File: src/rtl/jk_bank_if.sv
// Bundle of per-channel controls and outputs for jk_bank.
// Defining JK_BANK_PRESET_EN adds the per-channel preset signal PRE_CH.
interface jk_bank_if #(
    parameter int unsigned WIDTH = 2
);
    logic [WIDTH-1:0] CLR_CH;
    logic [WIDTH-1:0] J;
    logic [WIDTH-1:0] K;
    logic [1:0]       MODE;
    logic             CE;
    logic             LD;
    logic [WIDTH-1:0] D;
    logic [WIDTH-1:0] Q;
    logic [WIDTH-1:0] Q_bar;
    logic             TC;
`ifdef JK_BANK_PRESET_EN
    logic [WIDTH-1:0] PRE_CH;
`endif

    modport master (
`ifdef JK_BANK_PRESET_EN
        output PRE_CH,
`endif
        output CLR_CH, J, K, MODE, CE, LD, D,
        input  Q, Q_bar, TC
    );

    modport slave (
`ifdef JK_BANK_PRESET_EN
        input  PRE_CH,
`endif
        input  CLR_CH, J, K, MODE, CE, LD, D,
        output Q, Q_bar, TC
    );
endinterface

File: src/rtl/jk_bank.sv
// Bank of WIDTH JK flip-flops that can also run as an up/down counter with parallel load.
// Defining JK_BANK_PRESET_EN enables the per-channel preset PRE_CH.
module jk_bank #(
    parameter int unsigned      WIDTH       = 2,
    parameter logic [WIDTH-1:0] RESET_VALUE = '0
) (
    input  logic       CLK,
    input  logic       CLR,
    jk_bank_if.slave   bus
);
    localparam logic [1:0] ModeJk   = 2'b00;
    localparam logic [1:0] ModeUp   = 2'b01;
    localparam logic [1:0] ModeDown = 2'b10;

    logic [WIDTH-1:0] q_q;
    logic [WIDTH-1:0] q_d;

    always_comb begin
        q_d = q_q;
        if (bus.LD) begin
            q_d = bus.D;
        end else if (bus.CE) begin
            case (bus.MODE)
                ModeJk:   q_d = (bus.J & ~q_q) | (~bus.K & q_q);
                ModeUp:   q_d = q_q + WIDTH'(1);
                ModeDown: q_d = q_q - WIDTH'(1);
                default:  q_d = q_q;
            endcase
        end
`ifdef JK_BANK_PRESET_EN
        q_d = q_d | bus.PRE_CH;
`endif
        // Clear is applied last so it wins over preset, load and counting.
        q_d = q_d & ~bus.CLR_CH;
    end

    always_ff @(posedge CLK) begin
        if (CLR) begin
            q_q <= RESET_VALUE;
        end else begin
            q_q <= q_d;
        end
    end

    assign bus.Q     = q_q;
    assign bus.Q_bar = ~q_q;
    assign bus.TC    = bus.CE & (((bus.MODE == ModeUp) & (&q_q)) |
                                 ((bus.MODE == ModeDown) & ~(|q_q)));
endmodule

File: src/flat_wrapper.sv
// flat-port wrapper written by rule: the top's interface ports become plain ports
module jk_bank_flat 
#(
    parameter int unsigned      WIDTH       = 2,
    parameter logic [WIDTH-1:0] RESET_VALUE = '0
)
  (CLK, CLR, bus_CLR_CH, bus_J, bus_K, bus_MODE, bus_CE, bus_LD, bus_D, bus_Q, bus_Q_bar, bus_TC);
  jk_bank_if #(.WIDTH(WIDTH)) bus_i ();
  input  logic CLK;
  input  logic CLR;
  input wire logic [$bits(bus_i.CLR_CH)-1:0] bus_CLR_CH;
  input wire logic [$bits(bus_i.J)-1:0] bus_J;
  input wire logic [$bits(bus_i.K)-1:0] bus_K;
  input wire logic [$bits(bus_i.MODE)-1:0] bus_MODE;
  input wire logic [$bits(bus_i.CE)-1:0] bus_CE;
  input wire logic [$bits(bus_i.LD)-1:0] bus_LD;
  input wire logic [$bits(bus_i.D)-1:0] bus_D;
  output wire logic [$bits(bus_i.Q)-1:0] bus_Q;
  output wire logic [$bits(bus_i.Q_bar)-1:0] bus_Q_bar;
  output wire logic [$bits(bus_i.TC)-1:0] bus_TC;
  assign bus_i.CLR_CH = bus_CLR_CH;
  assign bus_i.J = bus_J;
  assign bus_i.K = bus_K;
  assign bus_i.MODE = bus_MODE;
  assign bus_i.CE = bus_CE;
  assign bus_i.LD = bus_LD;
  assign bus_i.D = bus_D;
  assign bus_Q = bus_i.Q;
  assign bus_Q_bar = bus_i.Q_bar;
  assign bus_TC = bus_i.TC;
  jk_bank #(.WIDTH(WIDTH), .RESET_VALUE(RESET_VALUE)) u_core (.CLK(CLK), .CLR(CLR), .bus(bus_i));
endmodule
File: config.mk
export PLATFORM = ihp-sg13g2
export DESIGN_NAME = jk_bank_flat
export DESIGN_NICKNAME = d
export VERILOG_FILES = /design/src/rtl/jk_bank_if.sv /design/src/rtl/jk_bank.sv /design/src/flat_wrapper.sv
export SDC_FILE = /design/constraint.sdc
export NUM_CORES = 1
export LEC_CHECK = 0
export BUFFER_PORTS_ARGS = -buffer_cell sg13g2_buf_2
export CORE_AREA = 30 30 93 96
export CTS_CLUSTER_SIZE = 4
export DETAILED_ROUTE_END_ITERATION = 12
export DIE_AREA = 0 0 123 126
export GPL_TIMING_DRIVEN = 0
export PLACE_DENSITY = 0.36
export SETUP_SLACK_MARGIN = 0.3
export SYNTH_ARGS = -nofsm -noshare
export SYNTH_HDL_FRONTEND = slang
export SYNTH_SLANG_ARGS = --single-unit
File: constraint.sdc
create_clock -name CLK -period 1.1 [get_ports CLK]
set_clock_uncertainty 0.2 [all_clocks]
set_input_delay 0.33 -clock CLK [delete_from_list [all_inputs] [get_ports CLK]]
set_output_delay 0.33 -clock CLK [all_outputs]
set_load 0.01 [all_outputs]
==> results of run 1 <==
==> layer usage <==
metal   share of wire, %  wire length, µm  GRT usage [%]  vias up
Metal5                 0                0              0        -
Metal4                 0                0              0        0
Metal3                47              777           2.48        0
Metal2                53              873           3.32      128
Metal1                 -                -              -      189
==> placed cells by master (no fill, tap or decap), types with 2 or more instances in the layout <==
cell,n
buf_2,18
buf_1,7
buf_8,7
dfrbpq_2,2
or3_1,2
a221oi_1,2
inv_1,4
nor2b_1,2
tiehi,2
buf_16,2
a21oi_1,2
nand3b_1,2
o21ai_1,2
==> synthesized netlist by cell type, drive strengths merged <==
library cell  count
nand3b            2
and2              1
nor3              1
or4               1
o21ai             2
a21o              1
nor2              1
nand2             1
nand2b            1
nor4              1
nand4             1
xnor2             1
nor2b             2
a221oi            2
or3               2
tiehi             1
dfrbpq            2
a21oi             3
inv               6
mux2              1
or2               1
==> repair_timing <==
item,CTS,global route
setup buffers,3,8
hold buffers,0,0
endpoints found under the setup margin,7,7
gates resized for setup,11,10
pin swaps,5,7
==> cell type report <==
cell class	instances	area, µm²	area share, %
timing repair buffer	31	443	48.4
tie	2	14.5	1.59
clock buffer	3	27.2	2.98
sequential	2	102	11.1
multi-input combinational	25	281	30.8
inverter	6	47.2	5.16
==> how the worst min path moves through the flow <==
stage / to / slack, ns / cells past startpoint
final: u_core.bus.Q[1]$_SDFF_PP0_ / 0.16 / 2
after detailed placement: u_core.bus.Q[1]$_SDFF_PP0_ / 0.19 / 2
after global placement: u_core.bus.Q[1]$_SDFF_PP0_ / 0.19 / 2
after floorplan: u_core.bus.Q[1]$_SDFF_PP0_ / 0.17 / 2
after global routing: u_core.bus.Q[0]$_SDFF_PP0_ / 0.18 / 3
after CTS: u_core.bus.Q[1]$_SDFF_PP0_ / 0.18 / 3
==> metrics by stage <==
stage	setup TNS, ns	worst slack (ns)	power, mW	cells	cell area (µm²)
3_3_place_gp	-0.384	-0.277	0.168	53	608
2_1_floorplan	-0.0507	-0.0507	0.135	35	445
4_1_cts	-0.287	-0.214	0.266	61	769
5_1_grt	-0.492	-0.207	0.297	69	914
3_5_place_dp	-0.647	-0.319	0.170	55	622
6_report	-0.326	-0.184	0.283	69	914
==> power groups by stage <==
stage               logic, mW  registers, mW  clock network [mW]
floorplan              0.0265          0.109                   0
global placement       0.0590          0.109                   0
detailed placement     0.0624          0.107                   0
CTS                    0.0808          0.108              0.0775
global route            0.110          0.106              0.0810
finish                  0.103          0.106              0.0747
==> kinds of logic after synthesis <==
kind of cell / share of synthesized area [%]
AND/OR/NAND/NOR: 37.7
AO/OA/AOI/OAI: 21.1
buffers and inverters: 7.89
flip-flops: 23.7
XOR/XNOR: 3.51
multiplexers: 4.39
other: 1.75
==> critical path, cell delays in order <==
cell     delay (ns)
buf_16         0.06
inv_8          0.02
buf_1          0.06
nand4_1        0.11
a21oi_2        0.09
buf_2          0.09
==> qor.yml, run 1 <==
synth.cell_area_um2: 414
p_int_mw: 0.224
synth_seq_cells: 2
crit_arrival_ns: 0.75
first_pass_iters: 2
ios: 19
drv_slew: 0
route.detailed.drc: 0
fin_ws_ns: -0.184
timing.final.crit_share_pct: 117
yosys.area.top_type: "dfrbpq_1"
status: "complete, but fails checks"
ant_nets: 0
maxCapViolations: 0
finalWorstPathRequiredPeriod_ns: 1.28
r2r_start: "u_core.bus.Q[0]$_SDFF_PP0_"
r2r-end: "u_core.bus.Q[1]$_SDFF_PP0_"
row_count: 17
drive_above_1_share_pct: 46.4
rsz0062_at_grt: "yes"
die_x_um: 123
cp.required_ns: 0.57
coreArea_mm2: 0.00401
clock_power_share_pct: 26.4
largest_reg_flops: 2
timing.hold.ws_ns: 0.162
wl_um: 1650
area_growth_pct: 121
grt_pass1_vias: 322
switching_share_pct: 20.7
end_kind: "output pin"
wl_per_cell_um: 23.9
worst-r2r-cell-count: 6
hold_path_startpoint: "u_core.bus.Q[1]$_SDFF_PP0_"
dp_hpwl_um: 1360
hold_violations: 0
antenna_found_initial: 0
clock_path_buffers: 2
fmax_ghz: 0.779
cts_tree: "done"
vdd_drop_max_v: 0.000958
root_buffer: "buf_2"
dr_total_vias: 317
taps: 0
crit_path_max_fanout: 3
path_clk_slew_ns: 0.02
numCtsBuffers: 3
p_leak_nw: 200
hp-class: "reg2reg"
p_switching_mw: 0.0587
p_comb_share_pct: 36.3
synth_area_per_cell_um2: 12.2
seq_power_share_pct: 37.4
yosys_warnings: 1
clock_sinks: 2
violations: "setup timing"
reg2reg_slack_ns: -0.11
worst_pin_slew_ns: 0.136
gr-total-overflow: 0
drv_fanout: 0
crit_type: "in2out"
powerDensity_mw_per_mm2: 310
gp_congestion: 0.506
grt_pass1_wl_um: 2250
numPortBuffers: 18
crit_end: "bus_TC"
synth.distinct_cells: 21
ys_top_cells_by_area: "dfrbpq_1 24%, inv_1 7.9%, a221oi_1 7.0%"
gr-usage-all-layers_pct: 1.42
timing.slew.headroom_pct: 94.6
cts_htree_levels: 1
startpoint: "bus_MODE[1]"
syn_inst: 34
initial_core_util_pct: 10.3
clock_latency_ns: 0.12
avgViaCountPerCell: 4.59
finalSetupViolations: 4
synth_seq_area_share_pct: 23.7
dieArea_mm2: 0.0155
fillCellCount: 296
nets: 85
n_antenna_cell: 0
grt_max_degree: 9
drtIter0Drc: 3
fin_util_pct: 22.8
synth_top_area_share_pct: 23.7
worst_setup_path_start_kind: "primary input"
dieHeight_um: 126
Power figures use the tool's default switching activity.
==> inputs of run 2 (changes only) <==
--- a/config.mk
+++ b/config.mk
@@ -11,7 +11,7 @@
 export DETAILED_ROUTE_END_ITERATION = 12
 export DIE_AREA = 0 0 123 126
 export GPL_TIMING_DRIVEN = 0
-export PLACE_DENSITY = 0.36
+export PLACE_DENSITY = 0.35
 export SETUP_SLACK_MARGIN = 0.3
 export SYNTH_ARGS = -nofsm -noshare
 export SYNTH_HDL_FRONTEND = slang
==> constraint.sdc (replaced) <==
create_clock -name CLK -period 1.2 [get_ports CLK]
set_clock_uncertainty 0.2 [all_clocks]
set_input_delay 0.36 -clock CLK [delete_from_list [all_inputs] [get_ports CLK]]
set_output_delay 0.36 -clock CLK [all_outputs]
set_load 0.01 [all_outputs]
==> run 2 against run 1 <==
  * The run still ends with setup timing unresolved
  * Register-to-register slack better by 0.12 ns
  * Non-clock buffer count rose by 1
  * Wire length rose by 4.1%
  * Total power down 3.2%
  * Final cell count is 1.4% higher
  * First-iteration DRC count fell by 33%
  * Sequential power is 9% lower
  * Sequential share of layout area decreased by 1.0 points
  * Combinational power about the same
  * Critical path depth is 2 lower
  * Die area unchanged
  * Highest routed layer is now Metal4
==> qor.yml, run 2 (same netlist as run 1, synthesis figures left out) <==
worst_pin_slew_ns: 0.133
final-seq-area_um2: 102
grt_max_degree: 9
drv_slew: 0
nets: 86
cp.required_ns: 0.64
grt_pass1_wl_um: 2430
numPortBuffers: 18
dr_total_vias: 335
drtIter0Drc: 2
first_pass_iters: 4
clock_latency_ns: 0.13
drive_above_1_share_pct: 47.1
maxCapViolations: 0
timing.slew.headroom_pct: 94.7
ant_nets: 0
wl_per_cell_um: 24.6
hold_violations: 0
final_common_cell: "buf_2"
taps: 0
antenna_found_initial: 0
final_cell_mix: "16 x buf_2, 8 x buf_1, 7 x buf_8, 4 x buf_16, 3 x inv_1"
rsz0062_at_grt: "yes"
die_x_um: 123
coreArea_mm2: 0.00401
finalWorstPathRequiredPeriod_ns: 1.33
multi_input_area_um2: 281
finalSetupViolations: 1
drv_fanout: 0
dp_hpwl_um: 1370
p_leak_nw: 196
ios: 19
fin_area_mm2: 0.00101
worst_setup_path_start_kind: "primary input"
dieArea_mm2: 0.0155
route.detailed.drc: 0
path_clk_slew_ns: 0.02
fillCellCount: 296
grt_pass1_vias: 350
row_count: 17
hp-class: "in2reg"
root_buffer: "buf_2"
crit_arrival_ns: 0.77
fin_total_pwr_mw: 0.274
fin_ws_ns: -0.134
n_antenna_cell: 0
area_growth_pct: 143
status: "complete, but fails checks"
dieHeight_um: 126
end_kind: "output pin"
crit_path_max_fanout: 2
vdd_drop_max_v: 0.00119
timing.final.crit_share_pct: 111
numCtsBuffers: 3
hold_buffers: 0
dpl_cell_area_um2: 621
crit_type: "in2out"
powerDensity_mw_per_mm2: 272
violations: "setup timing"
wl_um: 1720
fmax_ghz: 0.750
cts_tree: "done"
avgViaCountPerCell: 4.79
reg2reg_slack_ns: 0.01
gr-usage-all-layers_pct: 1.55
initial_core_util_pct: 10.3
pre_cts_slack_ns: -0.275
gp_congestion: 0.505
cts_htree_levels: 1
gr-total-overflow: 0
clock_sinks: 2
clock_path_buffers: 2
largest_reg_flops: 2
[run 2: final cells by class]
cell class              instances  share of cell area, %
repair buffers                 32                   51.9
inverters                       6                   5.95
tie cells                       2                   1.44
flip-flops and latches          2                   10.1
clock buffers                   3                   2.70
multi-input cells              25                   27.9
[run 2: power breakdown]
part | internal, mW | switching [mW]
Clock | 0.0484 | 0.0225
Sequential | 0.0952 | 0.00164
Combinational | 0.0723 | 0.0341
[run 2: path summary, 6_finish.rpt]
check,end,cells past startpoint,start
worst min register to register,u_core.bus.Q[1]$_SDFF_PP0_,3,u_core.bus.Q[1]$_SDFF_PP0_
worst max-delay path,bus_TC,4,bus_MODE[0]
worst min-delay path,u_core.bus.Q[1]$_SDFF_PP0_,3,bus_D[1]
worst max register to register,u_core.bus.Q[1]$_SDFF_PP0_,6,u_core.bus.Q[0]$_SDFF_PP0_
[run 2: through the flow]
step	util, %	hold slack (ns)	TNS, ns	std cells
floorplan	-	0.160	-0.0107	35
global placement	15.1	0.181	-0.252	53
detailed placement	15.5	0.188	-0.476	55
CTS	20.0	0.213	-0.171	61
global route	25.1	0.218	-0.228	70
finish	25.1	0.214	-0.134	70
[run 2: repair_timing]
| action | CTS | global route |
|---|---|---|
| pin swaps | 5 | 3 |
| setup endpoints to repair | 7 | 7 |
| gates resized for setup | 16 | 13 |
| setup buffers | 3 | 9 |
[run 2: worst max-delay path, cell delays in order]
cell and delay [ns]:
buf_16 0.06, or4_1 0.20, a21oi_2 0.06, buf_2 0.09
[run 2: per-layer routing]
layer | wire length, µm | GRT usage (%) | share of wire [%] | up-vias
Metal1 | - | - | - | 192
Metal2 | 805 | 3.26 | 47 | 141
Metal3 | 908 | 2.95 | 53 | 2
Metal4 | 5 | 0 | 0.29 | 0
Metal5 | 0 | 0 | 0 | -
==> inputs of run 3 (changes only) <==
==> constraint.sdc (replaced) <==
create_clock -name CLK -period 1.2 [get_ports CLK]
set_clock_uncertainty 0.2 [all_clocks]
set_input_delay 0.18 -clock CLK [delete_from_list [all_inputs] [get_ports CLK]]
set_output_delay 0.18 -clock CLK [all_outputs]
set_load 0.01 [all_outputs]
==> run 3 against run 2 <==
  * The run now ends clean
  * First-iteration DRC count grew to 4.0 times the previous value
  * Sequential power grew 0.6%
  * Setup slack gained 0.22 ns
  * Sequential cell count is the same
  * Largest cell class is now multi-input combinational cells
  * Highest routed layer is now Metal3
==> qor.yml, run 3 (same netlist as run 1, synthesis figures left out) <==
hold_violations: 0
fin_ws_ns: 0.0914
vdd_drop_max_v: 0.000831
dp_hpwl_um: 1390
final_common_cell: "buf_2"
dieHeight_um: 126
dieArea_mm2: 0.0155
fillCellCount: 316
hp-class: "in2reg"
n_antenna_cell: 0
numCtsBuffers: 3
path_clk_slew_ns: 0.02
hold_buffers: 0
route.metal3.wl_um: 810
dpl_cell_area_um2: 608
timing.final.crit_share_pct: 92.4
crit_type: "in2out"
finalSetupViolations: 0
end_kind: "output pin"
p_leak_nw: 206
coreArea_mm2: 0.00401
largest_reg_flops: 2
drv_fanout: 0
fmax_ghz: 0.902
root_buffer: "buf_2"
numPortBuffers: 18
wl_um: 1580
gp_congestion: 0.497
wl_per_cell_um: 25.5
cts_htree_levels: 1
dr_total_vias: 311
gr-total-overflow: 0
crit_path_max_fanout: 8
worst_pin_slew_ns: 0.128
ios: 19
timing.hold.ws_ns: 0.0340
drv_slew: 0
drive_above_1_share_pct: 43.5
wl_metal2_um: 771
initial_core_util_pct: 10.3
maxCapViolations: 0
final_cell_mix: "23 x buf_2, 6 x inv_1, 3 x buf_1"
gr-usage-all-layers_pct: 1.49
clock_path_buffers: 2
route.detailed.drc: 0
ant_nets: 0
dr_wl_metal4_um: 0
first_pass_iters: 2
nets: 78
clock_latency_ns: 0.13
area_growth_pct: 65.4
taps: 0
grt_pass1_wl_um: 2330
pre_cts_slack_ns: -0.0200
crit_arrival_ns: 0.73
drtIter0Drc: 8
avgViaCountPerCell: 5.02
die_x_um: 123
clock_sinks: 2
worst_setup_path_start_kind: "primary input"
grt_max_degree: 9
finalWorstPathRequiredPeriod_ns: 1.11
antenna_found_initial: 0
rsz0062_at_grt: "yes"
status: "complete, no violations"
powerDensity_mw_per_mm2: 332
timing.slew.headroom_pct: 94.9
grt_pass1_vias: 360
row_count: 17
fin_total_pwr_mw: 0.227
fin_area_um2: 684
cp.required_ns: 0.82
cts_tree: "done"
==> run 3: cell types whose count changed in the layout (fill, tap and decap cells not counted) <==
cell	change
buf_2	+7
buf_8	-6
buf_1	-5
buf_16	-4
inv_1	+3
inv_8	-2
inv_2	-1
==> run 3: final timing paths <==
check	start	endpoint	cells past startpoint	slack [ns]
hold / removal	bus_D[1]	u_core.bus.Q[1]$_SDFF_PP0_	3	0.03
setup / recovery	bus_MODE[0]	bus_TC	5	0.09
hold reg to reg	u_core.bus.Q[1]$_SDFF_PP0_	u_core.bus.Q[1]$_SDFF_PP0_	2	0.18
setup reg to reg	u_core.bus.Q[0]$_SDFF_PP0_	u_core.bus.Q[1]$_SDFF_PP0_	5	0.10
==> run 3: power breakdown <==
| part | switching [mW] | internal [mW] |
|---|---|---|
| clock | 0.0208 | 0.0483 |
| combinational | 0.0260 | 0.0344 |
| sequential | 0.00218 | 0.0952 |
| total | 0.0490 | 0.178 |
==> run 3: worst max-delay path, cell delays in order <==
cell,delay (ns)
buf_2,0.06
buf_2,0.11
or4_1,0.22
a21oi_2,0.07
buf_2,0.09
==> run 3: timing repair <==
item / CTS / global route
setup buffers: 1 / 3
cloned: 0 / 0
pin swaps: 0 / 1
setup endpoints to repair: 4 / 5
resized for setup: 4 / 0
endpoints found under the hold margin: 0 / 0
==> run 3: layout make-up <==
cell class | instances | area (µm²) | share of cell area (%)
Timing Repair Buffer | 24 | 227 | 33.2
Tie cell | 2 | 14.5 | 2.12
Inverter | 6 | 32.7 | 4.77
Clock buffer | 3 | 27.2 | 3.98
Multi-Input combinational cell | 25 | 281 | 41.1
Sequential cell | 2 | 102 | 14.9
==> run 3: routing by layer <==
layer / vias up / track usage (%) / part of all wire, %
Metal2: 136 / 3.35 / 49
Metal4: 0 / 0 / 0
Metal3: 0 / 2.68 / 51
Metal5: - / 0 / 0
Metal1: 175 / - / -
==> run 3: per-stage QoR <==
stage / instances / setup TNS, ns / util [%]
3_5_place_dp: 55 / -0.0200 / 15.2
6_report: 62 / 0 / 17.1
3_3_place_gp: 53 / 0 / 14.8
4_1_cts: 59 / 0 / 16.5
2_1_floorplan: 35 / 0 / -
5_1_grt: 62 / 0 / 17.1
